===== src/rtl/if_fetch_ctrl.sv =====
`default_nettype none
// ============================================================================
// Module      : if_fetch_ctrl
// Description : Instruction-fetch controller with a one-entry output buffer,
//               redirect handling and a memory-busy timeout.
// Revision    : 1.0 - initial release
// ============================================================================
module if_fetch_ctrl #(
  parameter logic [31:0] RESET_PC   = 32'h0000_3000,
  parameter int unsigned BUSY_LIMIT = 15
) (
  input  logic        clk,
  input  logic        reset,
  input  logic        im_busy,
  input  logic [31:0] im_instr,
  output logic [31:0] im_pc,
  input  logic        stall_in,
  input  logic        redirect_valid,
  input  logic [31:0] redirect_pc,
  output logic        instr_valid,
  output logic [31:0] instr_out,
  output logic [31:0] instr_pc,
  output logic        addr_err,
  output logic        timeout
);

  typedef enum logic [1:0] {
    ST_FETCH = 2'd0,
    ST_HOLD  = 2'd1,
    ST_ERR   = 2'd2
  } state_t;

  localparam logic [7:0] BUSY_LIMIT_C = 8'(BUSY_LIMIT);

  state_t      state_q,     state_d;
  logic [31:0] im_pc_q,     im_pc_d;
  logic        valid_q,     valid_d;
  logic [31:0] out_q,       out_d;
  logic [31:0] ipc_q,       ipc_d;
  logic [7:0]  busy_cnt_q,  busy_cnt_d;
  logic        addr_err_q,  addr_err_d;
  logic        timeout_q,   timeout_d;

  always_comb begin
    state_d    = state_q;
    im_pc_d    = im_pc_q;
    valid_d    = valid_q;
    out_d      = out_q;
    ipc_d      = ipc_q;
    busy_cnt_d = busy_cnt_q;
    addr_err_d = 1'b0;

    if (redirect_valid) begin
      // Redirect overrides everything, including a capture in this cycle
      im_pc_d    = {redirect_pc[31:2], 2'b00};
      valid_d    = 1'b0;
      state_d    = ST_FETCH;
      busy_cnt_d = 8'd0;
      addr_err_d = |redirect_pc[1:0];
    end else begin
      case (state_q)
        ST_FETCH: begin
          if (busy_cnt_q == BUSY_LIMIT_C) begin
            state_d    = ST_ERR;
            valid_d    = 1'b0;
            busy_cnt_d = 8'd0;
          end else if (!im_busy) begin
            busy_cnt_d = 8'd0;
            if (!valid_q || !stall_in) begin
              out_d   = im_instr;
              ipc_d   = im_pc_q;
              valid_d = 1'b1;
              im_pc_d = im_pc_q + 32'd4;
            end else begin
              state_d = ST_HOLD;
            end
          end else begin
            busy_cnt_d = busy_cnt_q + 8'd1;
            if (valid_q && !stall_in) begin
              valid_d = 1'b0;
            end
          end
        end
        ST_HOLD: begin
          busy_cnt_d = 8'd0;
          if (!stall_in) begin
            valid_d = 1'b0;
            state_d = ST_FETCH;
          end
        end
        ST_ERR: begin
          busy_cnt_d = 8'd0;
          valid_d    = 1'b0;
        end
        default: begin
          state_d    = ST_FETCH;
          busy_cnt_d = 8'd0;
          valid_d    = 1'b0;
        end
      endcase
    end

    timeout_d = (state_d == ST_ERR);
  end

  always_ff @(posedge clk or posedge reset) begin
    if (reset) begin
      state_q    <= ST_FETCH;
      im_pc_q    <= RESET_PC;
      valid_q    <= 1'b0;
      out_q      <= 32'd0;
      ipc_q      <= 32'd0;
      busy_cnt_q <= 8'd0;
      addr_err_q <= 1'b0;
      timeout_q  <= 1'b0;
    end else begin
      state_q    <= state_d;
      im_pc_q    <= im_pc_d;
      valid_q    <= valid_d;
      out_q      <= out_d;
      ipc_q      <= ipc_d;
      busy_cnt_q <= busy_cnt_d;
      addr_err_q <= addr_err_d;
      timeout_q  <= timeout_d;
    end
  end

  assign im_pc       = im_pc_q;
  assign instr_valid = valid_q;
  assign instr_out   = out_q;
  assign instr_pc    = ipc_q;
  assign addr_err    = addr_err_q;
  assign timeout     = timeout_q;

endmodule
`default_nettype wire


===== config.mk =====
export PLATFORM = asap7
export DESIGN_NAME = if_fetch_ctrl
export DESIGN_NICKNAME = d
export VERILOG_FILES = /design/src/rtl/if_fetch_ctrl.sv
export SDC_FILE = /design/constraint.sdc
export NUM_CORES = 1
export LEC_CHECK = 0
export ABC_CLOCK_PERIOD_IN_PS = 400
export BUFFER_PORTS_ARGS = -buffer_cell BUFx2_ASAP7_75t_R
export CORE_MARGIN = 2
export CORE_UTILIZATION = 47
export CORNER = BC
export CTS_CLUSTER_SIZE = 10
export DETAILED_ROUTE_END_ITERATION = 10
export PLACE_DENSITY = 0.74
export SETUP_SLACK_MARGIN = 10.0
export SYNTH_ARGS = -nofsm -noshare
export SYNTH_HDL_FRONTEND = slang
export SYNTH_SLANG_ARGS = --single-unit

===== constraint.sdc =====
# times in ps, capacitances in fF
create_clock -name clk -period 400 [get_ports clk]
set_input_delay 60 -clock clk [delete_from_list [all_inputs] [get_ports clk]]
set_output_delay 60 -clock clk [all_outputs]
set_load 1 [all_outputs]

==> flow_metrics.py, run 1 <==
metrics = {
    "clock_network": {
        "path_clk_slew_ps": 22,
        "cts_max_path_buffers": 2,
        "cts-resized-gates": 0,
        "hold_buffers": 0,
        "cts_setup_buffers": 0,
        "numCtsBuffers": 9,
        "cts.htree.levels": 3,
        "cts.sinks": 104,
        "cts_tree": "done",
        "root_buffer": "BUFx4",
        "clk_latency_ps": 49,
    },
    "sta": {
        "finalHoldViolations": 0,
        "hold_slack_ps": 22.3,
        "rsz0062_at_grt": "false",
        "fin_skew_ps": 3.37,
        "tightest_slew_ps": 195,
        "setup_viol": 0,
        "fin_tns_setup_ps": 0,
        "period_share_pct": 70.2,
        "clock.fmax_mhz": 3560,
        "fin_crit_ps": 281,
        "setup_slack_ps": 119,
        "maxSlewHeadroom_pct": 39.1,
        "drv_slew": 0,
    },
    "logic_synthesis": {
        "syn_avg_cell_area_sq_um": 0.140,
        "yosysTopAreaCell": "DFFASRHQNx1",
        "ys_warn_count": 1,
        "postSynthCellCount": 553,
        "synth-seq-cells": 104,
        "synth_cell_type_count": 37,
        "synth_area_sq_um": 77.4,
        "ys_seq_area_share_pct": 50.9,
        "synthTopCellsByArea": "DFFASRHQNx1 (51%), AO21x1 (11%), OA21x2 (7.8%)",
        "yosysTopAreaCellShare_pct": 50.9,
    },
    "critical_path": {
        "regToRegStartpoint": "busy_cnt_q[0]",
        "cp.required_ps": 446,
        "timing_worst_setup_path_type": "reg2reg",
        "start_kind": "register",
        "critPathMaxFanout": 69,
        "cp-startpoint": "busy_cnt_q[0]",
        "crit_path_end_kind": "register",
        "reg2reg_depth": 5,
        "worstSetupEndpoint": "im_pc[29]",
        "worstPathArrival_ps": 327,
        "r2r-end": "im_pc[29]",
        "r2r_slack_ps": 119,
    },
    "finish": {
        "multi_input_area_sq_um": 30.1,
        "layout_commonest_cell": "BUFx2",
        "layout_common_cells": "BUFx2 (164), INVx1 (110), DFFASRHQNx1 (104), TIEHIx1 (104), AO21x1 (97)",
        "antenna_cells": 0,
        "seq_area_sq_um": 39.4,
        "fin_util_pct": 60.6,
        "fin_cells": 896,
        "syn_to_final_growth_pct": 23.9,
        "fin_nets": 870,
        "n_fill_cell": 873,
        "drive_above_1_share_pct": 36.7,
    },
    "routing": {
        "drt-initial-drc-count": 231,
        "drtPass1Iterations": 4,
        "viasPerCell": 6.91,
        "vias": 6187,
        "ant_nets": 0,
        "wirelength_mm": 1.95,
        "wl_per_cell_um": 2.18,
        "post-route-drc-count": 0,
    },
    "placed_design": {
        "place_congestion": 0.579,
        "dp_hpwl_mm": 1.46,
        "place_ws_ps": 132,
        "dp.cells": 882,
        "io_buffers": 163,
    },
    "global_routing": {
        "gr-total-overflow": 0,
        "grt_first_pass_wirelength_mm": 2.99,
        "track_usage_pct": 8.18,
        "grt_max_degree": 70,
        "grt_pass1_vias": 5402,
    },
    "power": {
        "pwr-share-comb_pct": 32.6,
        "power_density_nw_per_um2": 9970,
        "switching_share_pct": 31.7,
        "power_leakage_uw": 0.0429,
        "pwr-share-seq_pct": 45.3,
        "switching_power_uw": 303,
        "ir_drop_mv": 2.43,
        "intPower_uw": 654,
        "power_frac_clock_pct": 22.0,
    },
    "worst_hold_path": {
        "min_path_cells": 2,
        "min-delay-path-class": "in2reg",
    },
    "die": {
        "pin_count": 168,
        "initial_core_util_pct": 48.9,
        "coreArea_sq_um": 158,
        "dieArea_sq_um": 283,
        "die_height_um": 16.8,
        "die_x_um": 16.8,
        "num_rows": 46,
    },
    "outcome": {
        "outcome": "finished clean",
    },
    "run": {
        "drv_cap": 0,
    },
}
==> kinds of logic (layout without fill, tap and decap cells) <==
kind of cell | after synthesis | count (layout) | synth area share (%)
xor gates and xnor gates | 7 | 7 | 1.45
and+or+nand+nor | 93 | 93 | 11.7
AOI/OAI and AO/OA | 197 | 197 | 25.6
DFF | 104 | 104 | 50.9
other | 2 | 108 | 0.113
buffers and inverters | 150 | 295 | 10.1
==> per-stage QoR <==
| step | power (uW) | area (sq um) |
|---|---|---|
| final | 957 | 95.9 |
| after global routing | 992 | 95.9 |
| after CTS | 963 | 95.9 |
| after detailed placement | 758 | 94.4 |
| after global placement | 754 | 94.4 |
| after floorplan | 655 | 82.1 |
==> critical path, stage by stage, from the launching register on <==
cell and delay, ps:
DFFASRHQNx1 56, OR4x1 40, OR3x2 39, BUFx3 48, AND3x1 33, AO221x1 22
==> flip-flops by register name, summed over array words and instances, names as in the netlist <==
name,flops
busy_cnt_q,8
instr_valid,1
state_q,2
addr_err,1
im_pc,30
instr_pc,30
instr_out,32
==> metal layers <==
layer | track usage, % | up-vias | routed length, um
M2 | 20.1 | 3371 | 733
M3 | 13.7 | 492 | 820
M7 | 0 | - | 0
M6 | 0 | 0 | 0
M4 | 3.21 | 89 | 282
M5 | 3.49 | 0 | 115
M1 | - | 2235 | -
==> final cells by class <==
| cell class | instances | share of cell area (%) |
|---|---|---|
| tie | 108 | 4.92 |
| sequential | 104 | 41.1 |
| multi-input combinational | 297 | 31.4 |
| clock buffer | 12 | 1.40 |
| tap | 92 | 2.80 |
| timing repair buffer | 170 | 13.1 |
| inverter | 111 | 5.08 |
| clock inverter | 2 | 0.198 |
==> synthesized netlist by cell type <==
library cell and number:
TIELOx1 1, TIEHIx1 1, AOI211x1 2, OA21x2 59
AO21x2 2, OA221x2 1, BUFx3 3, XOR2x2 2
OR3x4 6, AND3x1 17, DFFASRHQNx1 104, AND5x1 2
INVx1 111, XNOR2x2 5, NOR3x1 1, OR2x4 4
AND2x2 12, BUFx5 1, NOR2x1 8, OA222x2 2
AO22x1 2, AOI21x1 7, OA211x2 3, OR3x1 10
AO32x1 14, BUFx6f 1, OR4x1 6, AO222x2 1
BUFx2 34, OR2x2 5, AO221x1 5, OAI21x1 2
OR5x1 4, NAND2x1 7, AO21x1 97, AND4x1 5
OR4x2 6
==> power by group through the flow <==
stage          sequential, uW  combinational, uW  clock, uW
6_report                  434                312        211
5_1_grt                   437                330        225
4_1_cts                   434                315        213
3_5_place_dp              444                314          0
3_3_place_gp              443                311          0
2_1_floorplan             442                213          0
==> worst min path at each step <==
stage | from | to | slack, ps
4_1_cts | im_instr[29] | instr_out[29] | 20
3_3_place_gp | instr_pc[29] | instr_pc[29] | 39
6_report | im_instr[8] | instr_out[8] | 22
5_1_grt | redirect_pc[1] | addr_err | 19
2_1_floorplan | instr_pc[22] | instr_pc[22] | 38
3_5_place_dp | instr_pc[12] | instr_pc[12] | 40
No activity file was read; power rests on OpenSTA's default activity.
==> run 2: changes to the inputs <==
--- a/config.mk
+++ b/config.mk
@@ -5,14 +5,14 @@
 export SDC_FILE = /design/constraint.sdc
 export NUM_CORES = 1
 export LEC_CHECK = 0
-export ABC_CLOCK_PERIOD_IN_PS = 400
+export ABC_CLOCK_PERIOD_IN_PS = 230
 export BUFFER_PORTS_ARGS = -buffer_cell BUFx2_ASAP7_75t_R
 export CORE_MARGIN = 2
 export CORE_UTILIZATION = 47
 export CORNER = BC
 export CTS_CLUSTER_SIZE = 10
 export DETAILED_ROUTE_END_ITERATION = 10
-export PLACE_DENSITY = 0.74
+export PLACE_DENSITY = 0.76
 export SETUP_SLACK_MARGIN = 10.0
 export SYNTH_ARGS = -nofsm -noshare
 export SYNTH_HDL_FRONTEND = slang
==> constraint.sdc (replaced) <==
# times in ps, capacitances in fF
create_clock -name clk -period 230 [get_ports clk]
set_input_delay 34.5 -clock clk [delete_from_list [all_inputs] [get_ports clk]]
set_output_delay 34.5 -clock clk [all_outputs]
set_load 1 [all_outputs]
==> run 2 against run 1 <==
Compared with the run above:
- cell count up 8.1%
- global-route usage up 0.70 points
- total power up 80%
- critical path depth unchanged
- utilization up 4.1 points
- clock power up 78%
- via count up 5.4%
==> flow_metrics.py, run 2 (synthesized netlist as in run 1, its figures left out) <==
metrics = {
    "global_routing": {
        "grt_pass1_vias": 6026,
        "track_usage_pct": 8.88,
        "grt_max_degree": 58,
        "grt_first_pass_wirelength_mm": 3.24,
        "gr-total-overflow": 0,
    },
    "finish": {
        "layout_common_cells": "BUFx2 (206), INVx1 (110), DFFASRHQNx1 (104), TIEHIx1 (104), AO21x1 (97)",
        "fin_cells": 969,
        "drive_above_1_share_pct": 42.1,
        "n_fill_cell": 824,
        "fin_area_sq_um": 102,
        "layout_commonest_cell": "BUFx2",
        "antenna_cells": 0,
        "largest_register_ffs": 32,
        "fin_nets": 943,
        "syn_to_final_growth_pct": 32.3,
    },
    "critical_path": {
        "cp.required_ps": 276,
        "crit_path_end_kind": "register",
        "timing_worst_setup_path_type": "reg2reg",
        "worstPathArrival_ps": 271,
        "critPathMaxFanout": 57,
        "start_kind": "register",
    },
    "routing": {
        "wl_per_cell_um": 2.18,
        "drt-initial-drc-count": 219,
        "wirelength_mm": 2.12,
        "wl_m4_um": 300,
        "wirelength_m2_um": 749,
        "post-route-drc-count": 0,
        "viasPerCell": 6.73,
        "ant_nets": 0,
        "vias": 6523,
        "drtPass1Iterations": 4,
        "dr_wl_m3_um": 949,
    },
    "worst_hold_path": {
        "min-delay-path-class": "in2reg",
    },
    "sta": {
        "fin_tns_setup_ps": 0,
        "clock.fmax_mhz": 4450,
        "rsz0062_at_grt": "true",
        "finalHoldViolations": 0,
        "drv_slew": 0,
        "fin_skew_ps": 3.31,
        "setup_viol": 0,
        "period_share_pct": 97.8,
        "fin_crit_ps": 225,
        "hold_slack_ps": 4.06,
        "maxSlewHeadroom_pct": 66.3,
        "tightest_slew_ps": 108,
    },
    "die": {
        "die_x_um": 16.8,
        "dieArea_sq_um": 283,
        "num_rows": 46,
        "pin_count": 168,
        "die_height_um": 16.8,
        "initial_core_util_pct": 48.9,
        "coreArea_sq_um": 158,
    },
    "clock_network": {
        "cts_tree": "done",
        "clk_latency_ps": 50,
        "path_clk_slew_ps": 20,
        "cts.sinks": 104,
        "root_buffer": "BUFx4",
        "cts_max_path_buffers": 2,
        "numCtsBuffers": 9,
        "cts.htree.levels": 3,
    },
    "run": {
        "drv_cap": 0,
    },
    "power": {
        "switching_share_pct": 31.1,
        "pwr-share-comb_pct": 34.8,
        "ir_drop_mv": 4.08,
        "p_total_uw": 1720,
        "intPower_uw": 1190,
        "power_leakage_uw": 0.0490,
        "power_frac_clock_pct": 21.8,
        "power_density_nw_per_um2": 16800,
        "switching_power_uw": 535,
        "pwr-share-seq_pct": 43.4,
    },
    "placed_design": {
        "dp_hpwl_mm": 1.55,
        "io_buffers": 163,
        "placed_cell_area_sq_um": 97.1,
        "dp.cells": 907,
        "place_congestion": 0.586,
    },
    "outcome": {
        "outcome": "finished clean",
    },
}
[run 2: cell type report]
| cell class | instances | area (sq um) | share of cell area (%) |
|---|---|---|---|
| tie | 108 | 4.72 | 4.61 |
| inverter | 111 | 4.87 | 4.75 |
| tap | 92 | 2.68 | 2.62 |
| sequential | 104 | 39.4 | 38.5 |
| timing repair buffer | 242 | 18.8 | 18.3 |
| multi-input combinational | 298 | 30.4 | 29.6 |
| clock buffer | 14 | 1.59 | 1.55 |
[run 2: repair_timing]
item / 4_1_cts / 5_1_grt
gates cloned: 1 / 0
hold buffers: 38 / 3
setup buffers: 1 / 5
endpoints found under the setup margin: 10 / 36
resized for setup: 2 / 1
hold endpoints to repair: 51 / 3
pin swaps: 2 / 5
[run 2: stage by stage]
stage	util, %	setup WS, ps
2_1_floorplan	-	3.72
5_1_grt	64.7	8.14
3_5_place_dp	61.3	-3.87
3_3_place_gp	61.3	0.326
4_1_cts	64.3	10.4
6_report	64.7	5.04
[run 2: final timing paths]
check	startpoint	endpoint	slack [ps]	cells after the start
min	redirect_pc[12]	im_pc[12]	4	2
min in group asynchronous	reset	im_pc[10]	10	3
min reg2reg	instr_pc[29]	instr_pc[29]	40	1
max in group asynchronous	reset	instr_out[3]	161	4
max	busy_cnt_q[2]	im_pc[29]	5	5
max reg2reg	busy_cnt_q[2]	im_pc[29]	5	5
[run 2: power by group through the flow]
stage                     logic, uW  registers, uW  clock network (uW)
after floorplan                 371            766                   0
after global placement          570            761                   0
after detailed placement        578            763                   0
after CTS                       596            746                 376
after global routing            630            751                 395
final                           599            746                 375
[run 2: critical path, cell delays in order (launching register included)]
cell and delay (ps):
DFFASRHQNx1 50, OR4x1 31, OR3x2 34, BUFx6f 24
AND3x1 29, AO221x1 22
[run 2: metal layers]
metal,vias to the layer above,GRT usage [%]
M1,2385,-
M2,3488,20.2
M3,552,16.5
M4,94,3.43
M5,4,3.49
M6,0,0
M7,-,0
==> run 3: changes to the inputs <==
--- a/config.mk
+++ b/config.mk
@@ -5,6 +5,7 @@
 export SDC_FILE = /design/constraint.sdc
 export NUM_CORES = 1
 export LEC_CHECK = 0
+export ABC_AREA = 1
 export ABC_CLOCK_PERIOD_IN_PS = 230
 export BUFFER_PORTS_ARGS = -buffer_cell BUFx2_ASAP7_75t_R
 export CORE_MARGIN = 2
@@ -12,7 +13,7 @@
 export CORNER = BC
 export CTS_CLUSTER_SIZE = 10
 export DETAILED_ROUTE_END_ITERATION = 10
-export PLACE_DENSITY = 0.76
+export PLACE_DENSITY = 0.75
 export SETUP_SLACK_MARGIN = 10.0
 export SYNTH_ARGS = -nofsm -noshare
 export SYNTH_HDL_FRONTEND = slang
==> run 3 against run 2 <==
Compared with the run above:
- sequential cell count unchanged
- hold slack worse by 0.71 ps
- die area up 11%
- design area up 14%
- synthesized cell count up 19%
- wire length down 3.7%
- register-to-register slack better by 4 ps
- first-iteration DRC count down 56%
- critical endpoint is now instr_pc[6]
- largest cell class is now multi-input gates
==> flow_metrics.py, run 3 <==
metrics = {
    "clock_network": {
        "cts.sinks": 104,
        "cts.htree.levels": 3,
        "cts_tree": "done",
        "cts_max_path_buffers": 2,
        "numCtsBuffers": 9,
        "clk_latency_ps": 51,
        "path_clk_slew_ps": 25,
        "root_buffer": "BUFx4",
    },
    "finish": {
        "drive_above_1_share_pct": 36.8,
        "fin_nets": 1052,
        "fin_util_pct": 63.0,
        "layout_commonest_cell": "BUFx2",
        "largest_register_ffs": 32,
        "fin_cells": 1088,
        "n_fill_cell": 993,
        "layout_common_cells": "BUFx2 (208), INVx1 (114), DFFASRHQNx1 (104), TIEHIx1 (104), NAND2x1 (103)",
        "antenna_cells": 0,
        "syn_to_final_growth_pct": 31.0,
    },
    "global_routing": {
        "grt_max_degree": 58,
        "gr-total-overflow": 0,
        "grt_pass1_vias": 5945,
        "track_usage_pct": 7.64,
        "grt_first_pass_wirelength_mm": 3.15,
    },
    "routing": {
        "drt-initial-drc-count": 97,
        "wl_per_cell_um": 1.87,
        "wirelength_mm": 2.04,
        "post-route-drc-count": 0,
        "drtPass1Iterations": 2,
        "viasPerCell": 6.07,
        "ant_nets": 0,
        "vias": 6600,
    },
    "placed_design": {
        "io_buffers": 163,
        "dp_hpwl_mm": 1.59,
        "dp.cells": 1017,
        "place_congestion": 0.573,
    },
    "sta": {
        "rsz0062_at_grt": "true",
        "clock.fmax_mhz": 4530,
        "fin_crit_ps": 221,
        "fin_tns_setup_ps": 0,
        "finalHoldViolations": 0,
        "drv_slew": 0,
        "period_share_pct": 96.0,
        "fin_skew_ps": 4.37,
        "maxSlewHeadroom_pct": 74.0,
        "tightest_slew_ps": 83.4,
        "setup_viol": 0,
    },
    "die": {
        "initial_core_util_pct": 48.1,
        "num_rows": 50,
        "die_height_um": 17.8,
        "pin_count": 168,
        "die_x_um": 17.8,
        "dieArea_sq_um": 316,
        "coreArea_sq_um": 185,
    },
    "critical_path": {
        "critPathBufInv": 3,
        "cp.required_ps": 269,
        "timing_worst_setup_path_type": "reg2reg",
        "cp-startpoint": "busy_cnt_q[5]",
        "regToRegStartpoint": "busy_cnt_q[5]",
        "start_kind": "register",
        "crit_path_end_kind": "register",
        "critPathTopFamily": "simple AND/OR/NAND/NOR gates",
        "critPathMaxFanout": 41,
        "cp_slowest_cell": "DFFASRHQNx1",
        "critPathMostFrequentCell": "NAND2x1",
        "crit_path_max_incr_delay_ps": 52,
        "worstPathArrival_ps": 259,
        "cp_cell_sequence": "NAND2x1 > INVx1 > NAND2x1 > OAI21x1 > NOR3x2 > BUFx3 > BUFx24 > NAND2x1 > OA21x2",
    },
    "power": {
        "power_leakage_uw": 0.0575,
        "power_density_nw_per_um2": 15700,
        "ir_drop_mv": 4.64,
    },
    "logic_synthesis": {
        "yosysTopAreaCellShare_pct": 44.2,
        "ys_warn_count": 1,
        "async_flop_share_pct": 100,
        "yosysMostFrequentCell": "NAND2x1",
        "ys_seq_area_share_pct": 44.2,
        "syn_avg_cell_area_sq_um": 0.135,
        "synth-seq-cells": 104,
        "postSynthCellCount": 658,
        "ys.flop_type": "DFFASRHQNx1",
        "synth_cell_type_count": 29,
        "synth_area_sq_um": 89.1,
        "yosysTopAreaCell": "DFFASRHQNx1",
        "yosys-top-cells-count": "NAND2x1 (118), INVx1 (115), DFFASRHQNx1 (104)",
        "synthTopCellsByArea": "DFFASRHQNx1 (44%), NAND2x1 (12%), OAI21x1 (8.1%)",
    },
    "run": {
        "drv_cap": 0,
    },
    "worst_hold_path": {
        "min-delay-path-class": "in2reg",
        "hp-start": "redirect_pc[26]",
    },
    "outcome": {
        "outcome": "finished clean",
    },
}
run 3: metrics by stage:
stage / area, sq um / hold slack (ps) / setup slack [ps] / power [uW]
final: 117 / 3.35 / 9.24 / 1840
after global routing: 117 / 0.539 / 3.69 / 1910
after CTS: 114 / 1.09 / 17.0 / 1830
after detailed placement: 109 / 38.1 / 22.8 / 1410
after global placement: 109 / 37.7 / 24.0 / 1400
after floorplan: 93.7 / 35.4 / 32.3 / 1200
run 3: layout make-up:
class                           count  area [sq um]  share of cell area (%)
Tie cell                          108          4.72                    4.05
Clock inverter                      6          1.08                   0.924
Sequential cell                   104          39.4                    33.8
Inverter                          117          5.16                    4.42
Multi-Input combinational cell    401          42.4                    36.3
Clock buffer                       10          1.15                   0.987
Timing Repair Buffer              242          19.9                    17.0
Tap cell                          100          2.92                    2.50
run 3: worst paths after layout:
| path | end | slack [ps] | depth (start not counted) |
|---|---|---|---|
| min | im_pc[26] | 3 | 4 |
| max reg2reg | instr_pc[6] | 9 | 9 |
| min reg2reg | instr_out[17] | 38 | 1 |
| min in group asynchronous | instr_out[13] | 5 | 3 |
| max | instr_pc[6] | 9 | 9 |
| max in group asynchronous | im_pc[13] | 155 | 4 |
run 3: cells by family (layout without fill, tap and decap cells):
logic type | after synthesis | in the layout | synth area share (%)
buf+inv | 151 | 375 | 9.21
xor+xnor | 20 | 20 | 3.62
simple gates | 241 | 241 | 25.0
flops | 104 | 104 | 44.2
compound gates | 140 | 140 | 17.8
other cells | 2 | 108 | 0.0982
run 3: power by group:
| group | internal (uW) | leakage, uW | switching [uW] | total, uW |
|---|---|---|---|---|
| clock network | 151 | 0.00149 | 266 | 416 |
| registers | 693 | 0.0121 | 93.9 | 787 |
| logic | 310 | 0.0439 | 325 | 634 |
| total | 1150 | 0.0575 | 684 | 1840 |
run 3: per-layer routing:
| metal | track usage (%) | part of all wire, % | wire length (um) |
|---|---|---|---|
| M6 | 0 | 0 | 0 |
| M7 | 0 | 0 | 0 |
| M2 | 17.8 | 39 | 804 |
| M4 | 2.73 | 10 | 210 |
| M3 | 14.2 | 46 | 929 |
| M5 | 2.75 | 4.6 | 93 |
run 3: worst register-to-register path, stage delays in order, from the launching register on:
cell and delay, ps:
DFFASRHQNx1 52, NAND2x1 11, INVx1 9, NAND2x1 12, OAI21x1 20, NOR3x2 18
BUFx3 20, BUFx24 22, NAND2x1 25, OA21x2 17
run 3: repair_timing:
action                     CTS  global route
hold endpoints to repair    61             1
gates resized for setup      0            22
setup endpoints to repair    0            32
hold buffers                44             1
setup buffers                0             9
